**src/rtl/h_u_serial_rcs.sv**
```systemverilog
// h_u_serial_rcs: bit-serial unsigned ripple-borrow subtractor.
// Computes out = {borrow, a - b} one bit per clock through a single full-subtractor cell,
// LSB first, between a valid/ready producer and a valid/ready consumer.
//
// Ports:
//   clk        rising-edge clock
//   rst_n      synchronous active-low reset
//   in_valid   operands a/b valid
//   in_ready   block idle and able to accept operands
//   a, b       N-bit unsigned minuend / subtrahend
//   out_valid  out holds a completed result
//   out_ready  consumer accepts the result
//   out        {borrow, difference}, N+1 bits
//
// Configuration macro: H_U_SERIAL_RCS_SAT_EN
//   defined   -> when the final borrow is 1 the difference is forced to 0 (out = {1, 0...0})
//   undefined -> wrapping (N+1)-bit two's complement result
module h_u_serial_rcs #(
  parameter int unsigned N = 4
) (
  input  logic         clk,
  input  logic         rst_n,
  input  logic         in_valid,
  output logic         in_ready,
  input  logic [N-1:0] a,
  input  logic [N-1:0] b,
  output logic         out_valid,
  input  logic         out_ready,
  output logic [N:0]   out
);

  localparam int unsigned CntW = (N > 1) ? $clog2(N) : 1;

  typedef enum logic [1:0] {StIdle, StShift, StDone} state_e;

  state_e          state_q;
  logic [N-1:0]    a_q, b_q, diff_q;
  logic            bor_q;
  logic [CntW-1:0] cnt_q;
  logic [N:0]      out_q;
  logic            out_valid_q;

  logic            ai, bi, d_bit, bor_d, last_bit;
  logic [N-1:0]    diff_d;
  logic [N:0]      result_d;

  // Full-subtractor cell on the current LSBs of the operand shift registers.
  always_comb begin
    ai       = a_q[0];
    bi       = b_q[0];
    d_bit    = ai ^ bi ^ bor_q;
    bor_d    = (~ai & bi) | (~(ai ^ bi) & bor_q);
    // Difference bits enter from the MSB end so after N shifts bit 0 sits at diff[0].
    diff_d        = diff_q >> 1;
    diff_d[N-1]   = d_bit;
    last_bit      = (cnt_q == CntW'(N - 1));
    result_d      = {bor_d, diff_d};
`ifdef H_U_SERIAL_RCS_SAT_EN
    if (bor_d) begin
      result_d = {1'b1, {N{1'b0}}};
    end
`endif
  end

  always_ff @(posedge clk) begin
    if (!rst_n) begin
      state_q     <= StIdle;
      a_q         <= '0;
      b_q         <= '0;
      diff_q      <= '0;
      bor_q       <= 1'b0;
      cnt_q       <= '0;
      out_q       <= '0;
      out_valid_q <= 1'b0;
    end else begin
      unique case (state_q)
        StIdle: begin
          if (in_valid) begin
            a_q     <= a;
            b_q     <= b;
            diff_q  <= '0;
            bor_q   <= 1'b0;
            cnt_q   <= '0;
            state_q <= StShift;
          end
        end
        StShift: begin
          a_q    <= a_q >> 1;
          b_q    <= b_q >> 1;
          diff_q <= diff_d;
          bor_q  <= bor_d;
          cnt_q  <= cnt_q + 1'b1;
          if (last_bit) begin
            out_q       <= result_d;
            out_valid_q <= 1'b1;
            state_q     <= StDone;
          end
        end
        StDone: begin
          // out_q is left untouched so it holds until the next result loads.
          if (out_ready) begin
            out_valid_q <= 1'b0;
            state_q     <= StIdle;
          end
        end
        default: state_q <= StIdle;
      endcase
    end
  end

  assign in_ready  = (state_q == StIdle);
  assign out_valid = out_valid_q;
  assign out       = out_q;

endmodule

```
**config.mk**
```make
export PLATFORM = asap7
export DESIGN_NAME = h_u_serial_rcs
export DESIGN_NICKNAME = d
export VERILOG_FILES = /design/src/rtl/h_u_serial_rcs.sv
export SDC_FILE = /design/constraint.sdc
export NUM_CORES = 1
export LEC_CHECK = 0
export BUFFER_PORTS_ARGS = -buffer_cell BUFx2_ASAP7_75t_R
export CAP_MARGIN = 20
export CORE_UTILIZATION = 55
export CORNER = TC
export DETAILED_ROUTE_END_ITERATION = 8
export PLACE_DENSITY = 0.89
export REMOVE_ABC_BUFFERS = 1
export SLEW_MARGIN = 0
export SYNTH_ARGS = -nofsm -noshare
export SYNTH_HDL_FRONTEND = slang
export SYNTH_SLANG_ARGS = --single-unit
```
**constraint.sdc**
```tcl
# times in ps, capacitances in fF
create_clock -name clk -period 220 [get_ports clk]
set_input_delay 66 -clock clk [delete_from_list [all_inputs] [get_ports clk]]
set_output_delay 66 -clock clk [all_outputs]
set_load 1 [all_outputs]
```
## After elaboration in Yosys (flattened, before gate mapping)

Cells that the tools add are included.

- Add/sub/neg operators: 1
- Equality and inequality tests: 6
- Mux-type cells: 17
- Bitwise gates (word level): 7
- Reduce and logical (&&, ||, !) cells: 7

Operator list:

| operator | number |
|---|---|
| $pmux 4 s2 | 3 |
| $mux 4 | 3 |
| $mux 2 | 4 |
| $ne 2x2->1 const B | 3 |
| $pmux 2 s3 | 1 |
| $reduce_and 3->1 | 2 |
| $eq 2x2->1 const B | 2 |
| $pmux 1 s2 | 2 |
| $pmux 2 s2 | 1 |
| $reduce_and 2->1 | 2 |
| $reduce_bool 2->1 | 2 |
| $mux 1 | 3 |
| $add 2x1->2 const B | 1 |
| $and 1x1->1 | 2 |
| $eq 2x1->1 const B | 1 |
| $logic_not 2->1 | 1 |
| $not 1->1 | 2 |
| $xor 1x1->1 | 2 |
| $or 1x1->1 | 1 |

- Bits in registers: 23
- Output and inout bits: 7
- Logic and storage cells: 46

## Logic depth before layout (Yosys ltp)

Gate-level depths: netlist (run 1).

- Depth after elaboration: 5
- Gate-level depth with buffers: 5
- Gate-level depth less buffers: 5

## Worst setup path before layout (run 1)

Ideal clock, no wire load.

- Kind: register to register
- Start point: reg state_q[0]
- End point: reg out_valid_q, in the netlist out_valid
- Library setup time: 17.2 ps
- Arrival time: 191.9 ps
- Data required time: 202.8 ps
- Path slack: 10.9 ps
- Cell stages (with the launch flop): 6
- Period minus slack after synthesis: 209.1 ps
- Path through: DFFHQNx1 -> INVx4 -> AND4x2 -> BUFx6f -> AO21x1 -> AND2x2

- Word-level cells in the longest chain between the ends: 3
- Elaborated cells on any way between the ends: 7
- Classes of those cells: eq/ne: 4; mux: 1; reduce/logical: 2

Ends and longest elaborated chain:

| element | line | text |
|---|---|---|
| start, declared | 36 | `state_e state_q;` |
| start signal, assigned | 67 | `state_q <= StIdle;` |
| start signal, assigned | 84 | `state_q <= StShift;` |
| start signal, assigned | 96 | `state_q <= StDone;` |
| $eq 2x1->1 / $eq 2x2->1 (equally long branches) | 76 | `unique case (state_q)` |
| $ne 2x2->1 (no line) / $reduce_bool 2->1 (equally long branches) | -- |  |
| $reduce_and 3->1 (no line) | -- |  |
| end signal, assigned | 74 | `out_valid_q <= 1'b0;` |
| end signal, assigned | 95 | `out_valid_q <= 1'b1;` |
| end signal, assigned | 102 | `out_valid_q <= 1'b0;` |
| end, declared | 41 | `logic out_valid_q;` |

Parallel ways exist; a longest one is shown, timed or not.
A chain may end at the register's enable or synchronous reset.

## Worst setup path in the final report (run 1)

- Start point: reg state_q[1]
- End point: out in_ready

- Word-level cells in the longest chain between the ends: 1

Ends and longest elaborated chain:

| element | line | text |
|---|---|---|
| $logic_not 2->1 | 111 | `assign in_ready = (state_q == StIdle);` |
| end, declared | 24 | `output logic in_ready,` |

No other way between the ends.

==> results.txt, run 1 <==
* DRT M2 WL: 89 um
- The worst setup path is captured at an output port.
* Post-synth top cells: DFFHQNx1 (22), INVx1 (16), NAND2x1 (13)
- The first routing iteration left 15 violations.
- Entering global routing, the biggest net connects 18 pins.
- Clock Sinks: 22
* Leakage power: 14.5 nW
* Setup-failing EPs final: 1
* CTS root buffer: BUFx2
* M3 wire length: 106 um
- Least setup slack across all paths after layout: -13.1 ps
* Post-Synthesis Cells: 104
- Number of CTS-inserted buffers: 3
- The total overflow left after global routing is 0.
- Arr. time, crit path: 167 ps
- In this run the number of H-tree levels came out at 1.
* Crit path required time: 154 ps
* Layout Area Growth over Synthesis: 19.1%
- Critical path peak fanout: 5
* Share of synthesized area occupied by flip-flops and latches: 44.6%
* Violated checks: setup timing
- Clock tree from TritonCTS: done
* Overall power of the completed layout: 213 uW
- Final Hold Viols: 0
- Slew Limit Fails: 0
- Traced cell by cell, the critical path runs through AND2x2 > BUFx3.
- Pwr dens: 12400 nW/um2
- Die extent in x: 7.11 um
- Clock-pin slew was measured on the worst setup and hold paths at 35 ps.
* Finished Core Util: 69.4%
- Via count: 942
* Avg Vias per Cell: 5.81
- Class of the tightest hold or removal check: input pin to flop
- Counting flops with an async set or reset pin after synthesis yields a share of 0%.
* R2R Path Start: state_q[0]
* Slew at the pin closest to its max-slew limit: 62.1 ps
- Cell area after synthesis: 14.4 um2
- After detailed routing, the total wire length is 217 um.
* Fraction of final layout cells sized beyond drive strength 1: 42.9%
- Yosys Warn Count: 1
* CP endpoint: in_ready
- The share of synthesized area in the top cell type comes to 44.6%.
- # DRC: 0
* Outcome: finished with violations
* Largest stage delay, worst path: 70 ps
- Routed wire per std cell: 1.34 um
* Rel. slew slack: 80.6%
- Row count: 18
* Average size of a mapped cell: 0.138 um2
* Crit path from: state_q[1]
- The first detailed-routing pass ran for 3 iterations.
- Global placement routability congestion: 0.488
- The worst setup path is launched from a flop.
- The slowest stage of the critical path is the DFFHQNx1 cell.
- The tool flagged a number of max-cap violations equal to 0.
- Pin placement for this block handled 19 I/O pins.
* Y dimension of the die: 7.11 um
* Number of hold buffers added after cts: 0
* Total routing usage reported by global routing: 5.78%
- Cell type with the highest aggregate area in the netlist: DFFHQNx1
- Between clock sinks in the finished design, the worst skew comes to 3.53 ps.
* Number of global-route vias before repair: 954
* Final worst-path cycle share: 106%
- Maximum achievable frequency: 4.29 GHz
* Number of cells on the worst reg-to-reg path: 5
- Leading cell types by total area after synthesis: DFFHQNx1 (45%), NAND2x1 (7.9%), AOI221x1 (7.1%)
* Count of buffers from port buffering: 18
- Setup slack on the worst reg-to-reg path comes out at 7 ps.
- For this configuration, the core starts out at a cell density of 58.3%.
- The synthesized design contains 22 register bits.
- Worst-Skew Late Latency: 47 ps
* Number of antenna cells inserted: 0
* M4 WL: 16 um
- Critical setup path kind: flop to output port
- Setup repair after global routing could not meet its margin everywhere.
* Number of buffers on the longest clock path: 2
- The worst register-to-register path ends at out_valid.
- In the synthesized netlist the dominant register cell turns out to be DFFHQNx1.
- Post-route ant nets: 0
- Final net count: 141
- Post-synthesis cell type count: 22
* Core area: 24.7 um2
* Total Die Area: 50.6 um2
* Shortest clock period the worst path allows after layout: 233 ps
- Maximum vdd drop: 0.00592 V
* Final HPWL DP: 168 um
* Sum Neg Setup Slack: -13.1 ps
- Launch point of the worst hold path: a[1]
- The first global-routing pass estimated 386 um of wire.
- Top-count cell post-synth: DFFHQNx1
power by group:
group / leakage [nW] / total [mW] / internal [mW] / switching, mW
combinational: 9.40 / 0.0366 / 0.0179 / 0.0187
clock: 0.205 / 0.0477 / 0.0143 / 0.0333
sequential: 4.95 / 0.129 / 0.124 / 0.00441
total: 14.5 / 0.213 / 0.157 / 0.0565
sequential cells by signal, indices dropped and copies added (netlist names):
| name | flops |
|---|---|
| out_valid | 1 |
| a_q | 4 |
| diff_q | 3 |
| b_q | 4 |
| out | 5 |
| cnt_q | 2 |
| bor_q | 1 |
| state_q | 2 |
cells by family after synthesis:
family,share of synthesized area [%]
flops,44.6
buf+inv,9.03
simple gates,18.0
compound gates,27.0
fa+ha+maj,1.42
repair_timing:
item,CTS,global route
pin swaps,1,1
setup buffers,2,0
endpoints found under the setup margin,1,5
gates resized for setup,2,2
cell usage in the layout, fill, tap and decap left out, types with 3 or more instances in the layout:
cell type and instances:
NAND2x1 13, AOI221x1 5, BUFx3 5, OA21x2 8, INVx1 16, OAI22x1 4, AND2x2 8, DFFHQNx1 21
BUFx2 20, OR3x1 3, OA211x2 8
worst min path at each step:
stage / to / slack, ps / cells past startpoint
global placement: a_q[2] / 61 / 1
finish: a_q[1] / 43 / 3
CTS: a_q[1] / 43 / 3
floorplan: a_q[2] / 59 / 1
global route: a_q[1] / 42 / 3
detailed placement: b_q[2] / 62 / 1
area by class of cell:
type	count	area (um2)
Fill cell	138	7.55
Multi-Input combinational cell	60	6.66
Sequential cell	22	6.43
Timing Repair Buffer	24	1.97
Tap cell	36	1.05
Inverter	17	0.787
Clock buffer	3	0.219
stage by stage:
| step | instances | area (um2) | hold WS, ps | setup slack, ps |
|---|---|---|---|---|
| finish | 162 | 17.1 | 42.7 | -13.1 |
| global route | 162 | 17.1 | 42.1 | -18.6 |
| CTS | 162 | 17.1 | 43.0 | -13.2 |
| detailed placement | 157 | 16.6 | 61.8 | 6.33 |
| global placement | 157 | 16.6 | 60.7 | 11.2 |
| floorplan | 99 | 13.9 | 58.6 | 10.7 |
metal layers:
metal	track usage, %	vias up	part of all wire, %
M1	-	397	-
M2	12.9	497	41
M6	0	0	0
M3	11.1	39	49
M5	1.96	0	2.3
M7	0	-	0
M4	2.25	9	7.4
critical path: cells and delay by family (launching register included):
kind | cells | cell delay (ps)
and+or+nand+nor | 1 | 31
DFF | 1 | 70
buffers and inverters | 1 | 18
(Power assumes the default switching activity.)
==> run 2: changes to the inputs <==
- SETUP_SLACK_MARGIN: default -> 5.0
==> results.txt, run 2 (same netlist as run 1, synthesis figures left out) <==
* Outcome: finished with violations
* Violated checks: setup timing
* Via count: 945
- Derived from the worst setup path, the maximum achievable clock frequency is 4.29 GHz.
- STA puts the critical path data arrival time at 167 ps.
- From left edge to right edge, the die measures 7.11 um.
* M3 wire length: 107 um
- For the worst flop-to-flop path, the logic depth is 5.
* Switching portion of total power: 26.5%
- The routed design has 220 um of wire.
- The worst hold path was traced through 3 stages.
* Number of buffers on the longest clock path: 2
- Number of antenna cells inserted: 0
* Rel. slew slack: 79.7%
- Across all setup checks in the final design, the least slack found is -13.3 ps.
- Y dimension of the die: 7.11 um
- Layout Area Growth over Synthesis: 19.9%
- Of all nets on the critical path, the largest fanout is 5.
- Pwr dens: 12400 nW/um2
* Min Hold Slack: 42.8 ps
- Entering global routing, the biggest net connects 18 pins.
* Finished Core Util: 69.9%
* Maximum vdd drop: 0.00591 V
- The clock reaches the later pin of the worst-skew pair after 47 ps.
- Fraction of final layout cells sized beyond drive strength 1: 43.3%
- Row count: 18
- TritonCTS built the clock tree.
* Slew at the pin closest to its max-slew limit: 65.0 ps
- TritonCTS created 3 clock buffers.
- Class of the tightest hold or removal check: input pin to flop
- Category of the worst setup path capture point: output port
* Drt first-iter violations: 35
- Share of power burned in registers: 60.1%
- In this run the cell area measured after placement is 16.6 um2.
- Setup repair after global routing could not meet its margin everywhere.
- Of the available clock period, the critical path in the final layout requires 106%.
- # H-tree levels: 1
* Routed wire per std cell: 1.35 um
* Final HPWL DP: 168 um
* Clock network fraction of design power: 22.2%
- At the end of the flow, the number of nets in the layout was 142.
* Net switching component of the power: 56.7 uW
- DRT M2 WL: 90 um
- The final number of hold-violating endpoints was 0.
* Leakage power: 14.7 nW
- Crit path required time: 154 ps
* # DRC: 0
- Count of buffers from port buffering: 18
- Setup crit start kind: flop
- Across the run, the number of max-cap violations was 0.
* Ports placed on the boundary: 19
- CTS root buffer: BUFx2
* Global route overflow: 0
- Core area: 24.7 um2
* Post-route standard cell area excluding fillers: 17.2 um2
- Starting density of the core: 58.3%
- DP Cell Count: 157
- Post-route ant nets: 0
- Flip-flop count of the largest register, all copies and words added: 5
- At the end of routability-driven placement, the weighted congestion stood at 0.488.
- Cell internal power was estimated by the tool at 157 uW.
* Number of non-filler instances in the completed layout: 163
- The first detailed-routing pass ran for 3 iterations.
* Avg Vias per Cell: 5.80
- The max-slew violation count is 0.
* Total Die Area: 50.6 um2
- Shortest clock period the worst path allows after layout: 233 ps
* Most common cell after layout, fill and taps aside: DFFHQNx1
* Top library cells by usage in the layout, fill and taps aside: DFFHQNx1 (21), BUFx2 (20), INVx1 (16)
- For this run, the total global-route usage over all layers was measured as 5.78%.
- Setup violations remaining at the end of the flow were counted as 1.
- Clock Sinks: 22
- The clock arrives with 3.41 ps of skew.
- Number of global-route vias before repair: 955
- Clock-pin slew was measured on the worst setup and hold paths at 34 ps.
- The worst setup path is of the flop to output port kind.
* First-pass GRT wire length: 386 um
* Share of power burned in combinational logic: 17.6%
* M4 WL: 17 um
[run 2: power by group through the flow]
stage / sequential, mW / combinational [mW] / clock [mW]
3_5_place_dp: 0.134 / 0.0343 / 0
4_1_cts: 0.129 / 0.0364 / 0.0482
6_report: 0.129 / 0.0377 / 0.0475
5_1_grt: 0.129 / 0.0396 / 0.0510
2_1_floorplan: 0.134 / 0.0245 / 0
3_3_place_gp: 0.134 / 0.0338 / 0
[run 2: per-stage QoR]
stage | TNS, ps | power, mW | setup WS [ps]
finish | -13.3 | 0.214 | -13.3
global route | -18.6 | 0.219 | -18.6
CTS | -13.2 | 0.213 | -13.2
detailed placement | 0 | 0.169 | 6.33
global placement | 0 | 0.168 | 11.2
floorplan | 0 | 0.158 | 10.7
[run 2: path summary, 6_finish.rpt]
| path | start | end | slack (ps) |
|---|---|---|---|
| worst min register to register | b_q[2] | b_q[2] | 61 |
| worst min-delay path | a[1] | a_q[1] | 43 |
| worst max-delay path | state_q[1] | in_ready | -13 |
| worst max register to register | state_q[0] | out[4] | 5 |
[run 2: routing by layer]
metal	GRT usage [%]	vias up	part of all wire (%)
M7	0	-	0
M5	1.96	0	2.3
M3	11.1	41	49
M1	-	399	-
M4	2.25	9	7.7
M2	12.9	496	41
M6	0	0	0
[run 2: layout make-up]
type	instances	area, um2
clock buffer	3	0.219
inverter	17	0.816
timing repair buffer	25	2.06
fill	141	7.44
sequential	22	6.43
tap	36	1.05
multi-input combinational	60	6.66
[run 2: repair_timing]
| action | CTS | global route |
|---|---|---|
| setup endpoints to repair | 1 | 8 |
| endpoints found under the hold margin | 0 | 0 |
| setup buffers | 2 | 1 |
| pin swaps | 2 | 6 |
| resized for setup | 2 | 4 |
| hold buffers | 0 | 0 |
[run 2: critical path: stages, from the launching register on]
cell      delay, ps
DFFHQNx1         70
AND2x2           31
BUFx3            19
==> run 3: changes to the inputs <==
- CELL_PAD_IN_SITES_DETAIL_PLACEMENT: default -> 1
- CELL_PAD_IN_SITES_GLOBAL_PLACEMENT: default -> 1
- CORE_UTILIZATION: 55 -> 43
- PLACE_DENSITY: 0.89 -> 0.88
- SETUP_SLACK_MARGIN: 5.0 -> 30.0
==> results.txt, run 3 (same netlist as run 1, synthesis figures left out) <==
- Outcome: finished with violations
- Violated checks: setup timing
* Overall routed net length: 284 um
- The share of total power dissipated in sequential elements is 55.1%.
* Worst-Skew Late Latency: 48 ps
- STA classifies the critical path startpoint as a flop.
- Maximum number of pins on one net before global-route repair: 18
* GRT M3 Usage: 12.5%
- In this run switching power makes up 26.9% of total power.
- Post-route standard cell area excluding fillers: 19.1 um2
- Detailed placement ended at an HPWL of 180 um.
- Sum Neg Setup Slack: -14.1 ps
- Pwr dens: 12200 nW/um2
- Arr. time, crit path: 168 ps
* # H-tree levels: 1
* Clock tree from TritonCTS: done
- Setup violations remaining at the end of the flow were counted as 1.
* CTS root buffer: BUFx2
* Count of buffers from port buffering: 18
* Total Die Area: 60.6 um2
- Starting density of the core: 44.3%
- Core area: 32.5 um2
* Flip-flop count of the largest register, all copies and words added: 5
* M3 wire length: 138 um
- Cell Area, Placed: 16.8 um2
* Maximum achievable frequency: 4.27 GHz
* Clock network fraction of design power: 25.1%
* Clk pin slew, worst setup/hold paths: 38 ps
- In this run the power spent charging and discharging nets is 62.8 uW.
- Once detail routing completed, the nets flagged for antenna violations numbered 0.
* Drt first-iter violations: 22
- TritonCTS created 3 clock buffers.
- Routed wire per std cell: 1.56 um
* Y dimension of the die: 7.78 um
- From synthesis to final layout, the design area changed by 32.8%.
- Dividing the final minimum period by the clock period gives 106%.
- Summed over all layers, the global routing overflow is 0.
- Final net count: 154
- Slew at the pin closest to its max-slew limit: 62.0 ps
* Final clock skew: 3.96 ps
- Critical setup path kind: flop to output port
- In this run the count of I/O pins placed on the die edge is 19.
* Slew Limit Fails: 0
- Least setup slack across all paths after layout: -14.1 ps
- Setup repair after global routing missed its margin: yes
- For this design, the CTS-stage hold fixing added 0 buffers.
- After detailed routing, the number of remaining DRC violations is 0.
* Highest-utilization routing layer at the global route stage: M3
* Fraction of final layout cells sized beyond drive strength 1: 50.7%
* Number of buffers on the longest clock path: 2
- Int Power: 171 uW
* Top library cells by usage in the layout, fill and taps aside: DFFHQNx1 (21), BUFx3 (18), INVx1 (15)
- Number of global-route vias before repair: 1080
- Crit path required time: 154 ps
- Max-cap violation count: 0
* Rel. slew slack: 80.6%
- The congestion estimate from routability-driven global placement came to 0.473.
- The worst hold path belongs to the class input pin to flop.
- Category of the worst setup path capture point: output port
- Total routing usage reported by global routing: 6.08%
* DRT M2 WL: 108 um
- First-pass GRT wire length: 458 um
- M4 WL: 28 um
* Routing usage on M2: 12.2%
- The final number of hold-violating endpoints was 0.
- Number of detailed-routing iterations run before antenna repair: 2
- Maximum vdd drop: 0.00707 V
- Shortest clock period the worst path allows after layout: 234 ps
- Critical path peak fanout: 2
* Avg Vias per Cell: 5.97
* Via count: 1087
- Of the total power, combinational logic draws 19.8%.
- Leaving out fill and tap cells, the most frequent cell in the layout is DFFHQNx1.
- GR M4 Demand/Resource: 2.87%
* Clock Sinks: 22
- Die extent in x: 7.78 um
- Number of antenna cells inserted: 0
* Leakage power: 17.5 nW
- Row count: 21
[run 3: final timing paths]
kind         cells past startpoint  slack [ps]        from  endpoint
min reg2reg                      1          61      a_q[2]    a_q[2]
min                              3          41        a[1]    a_q[1]
max reg2reg                      5           4  state_q[1]  cnt_q[1]
max                              3         -14  state_q[0]  in_ready
[run 3: routing by layer]
layer,up-vias,part of all wire (%)
M7,-,0
M6,0,0
M1,429,-
M2,597,38
M5,0,3.2
M4,8,9.9
M3,53,49
[run 3: power by group through the flow]
stage / Sequential (mW) / Combinational, mW / Clock, mW
after floorplan: 0.134 / 0.0245 / 0
after global placement: 0.134 / 0.0342 / 0
after detailed placement: 0.134 / 0.0347 / 0
after CTS: 0.128 / 0.0406 / 0.0591
after global routing: 0.129 / 0.0485 / 0.0619
final: 0.129 / 0.0461 / 0.0585
[run 3: through the flow]
step	worst slack (ps)	hold WS [ps]	total power [mW]	utilization [%]	cells
2_1_floorplan	10.7	58.6	0.158	-	99
3_3_place_gp	15.0	60.5	0.168	51.6	163
3_5_place_dp	9.14	62.1	0.169	51.6	163
4_1_cts	-13.3	40.7	0.228	56.5	178
5_1_grt	-20.9	39.7	0.239	58.8	182
6_report	-14.1	40.9	0.233	58.8	182
[run 3: timing repair]
item	CTS	global route
pin swaps	4	9
setup endpoints to repair	22	24
setup buffers	9	2
resized for setup	11	17
cloned	2	2
[run 3: worst max-delay path: stages (launching register included)]
cell,delay (ps)
DFFHQNx1,61
BUFx3,24
AND2x4,19
BUFx6f,16
[run 3: final cells by class]
type                    count  area, um2
fillers                   229       13.4
multi-input cells          62       7.06
flip-flops and latches     22       6.43
repair buffers             34       3.11
well taps                  42       1.22
inverters                  17      0.831
clock buffers               4      0.335
repair inverters            1      0.102
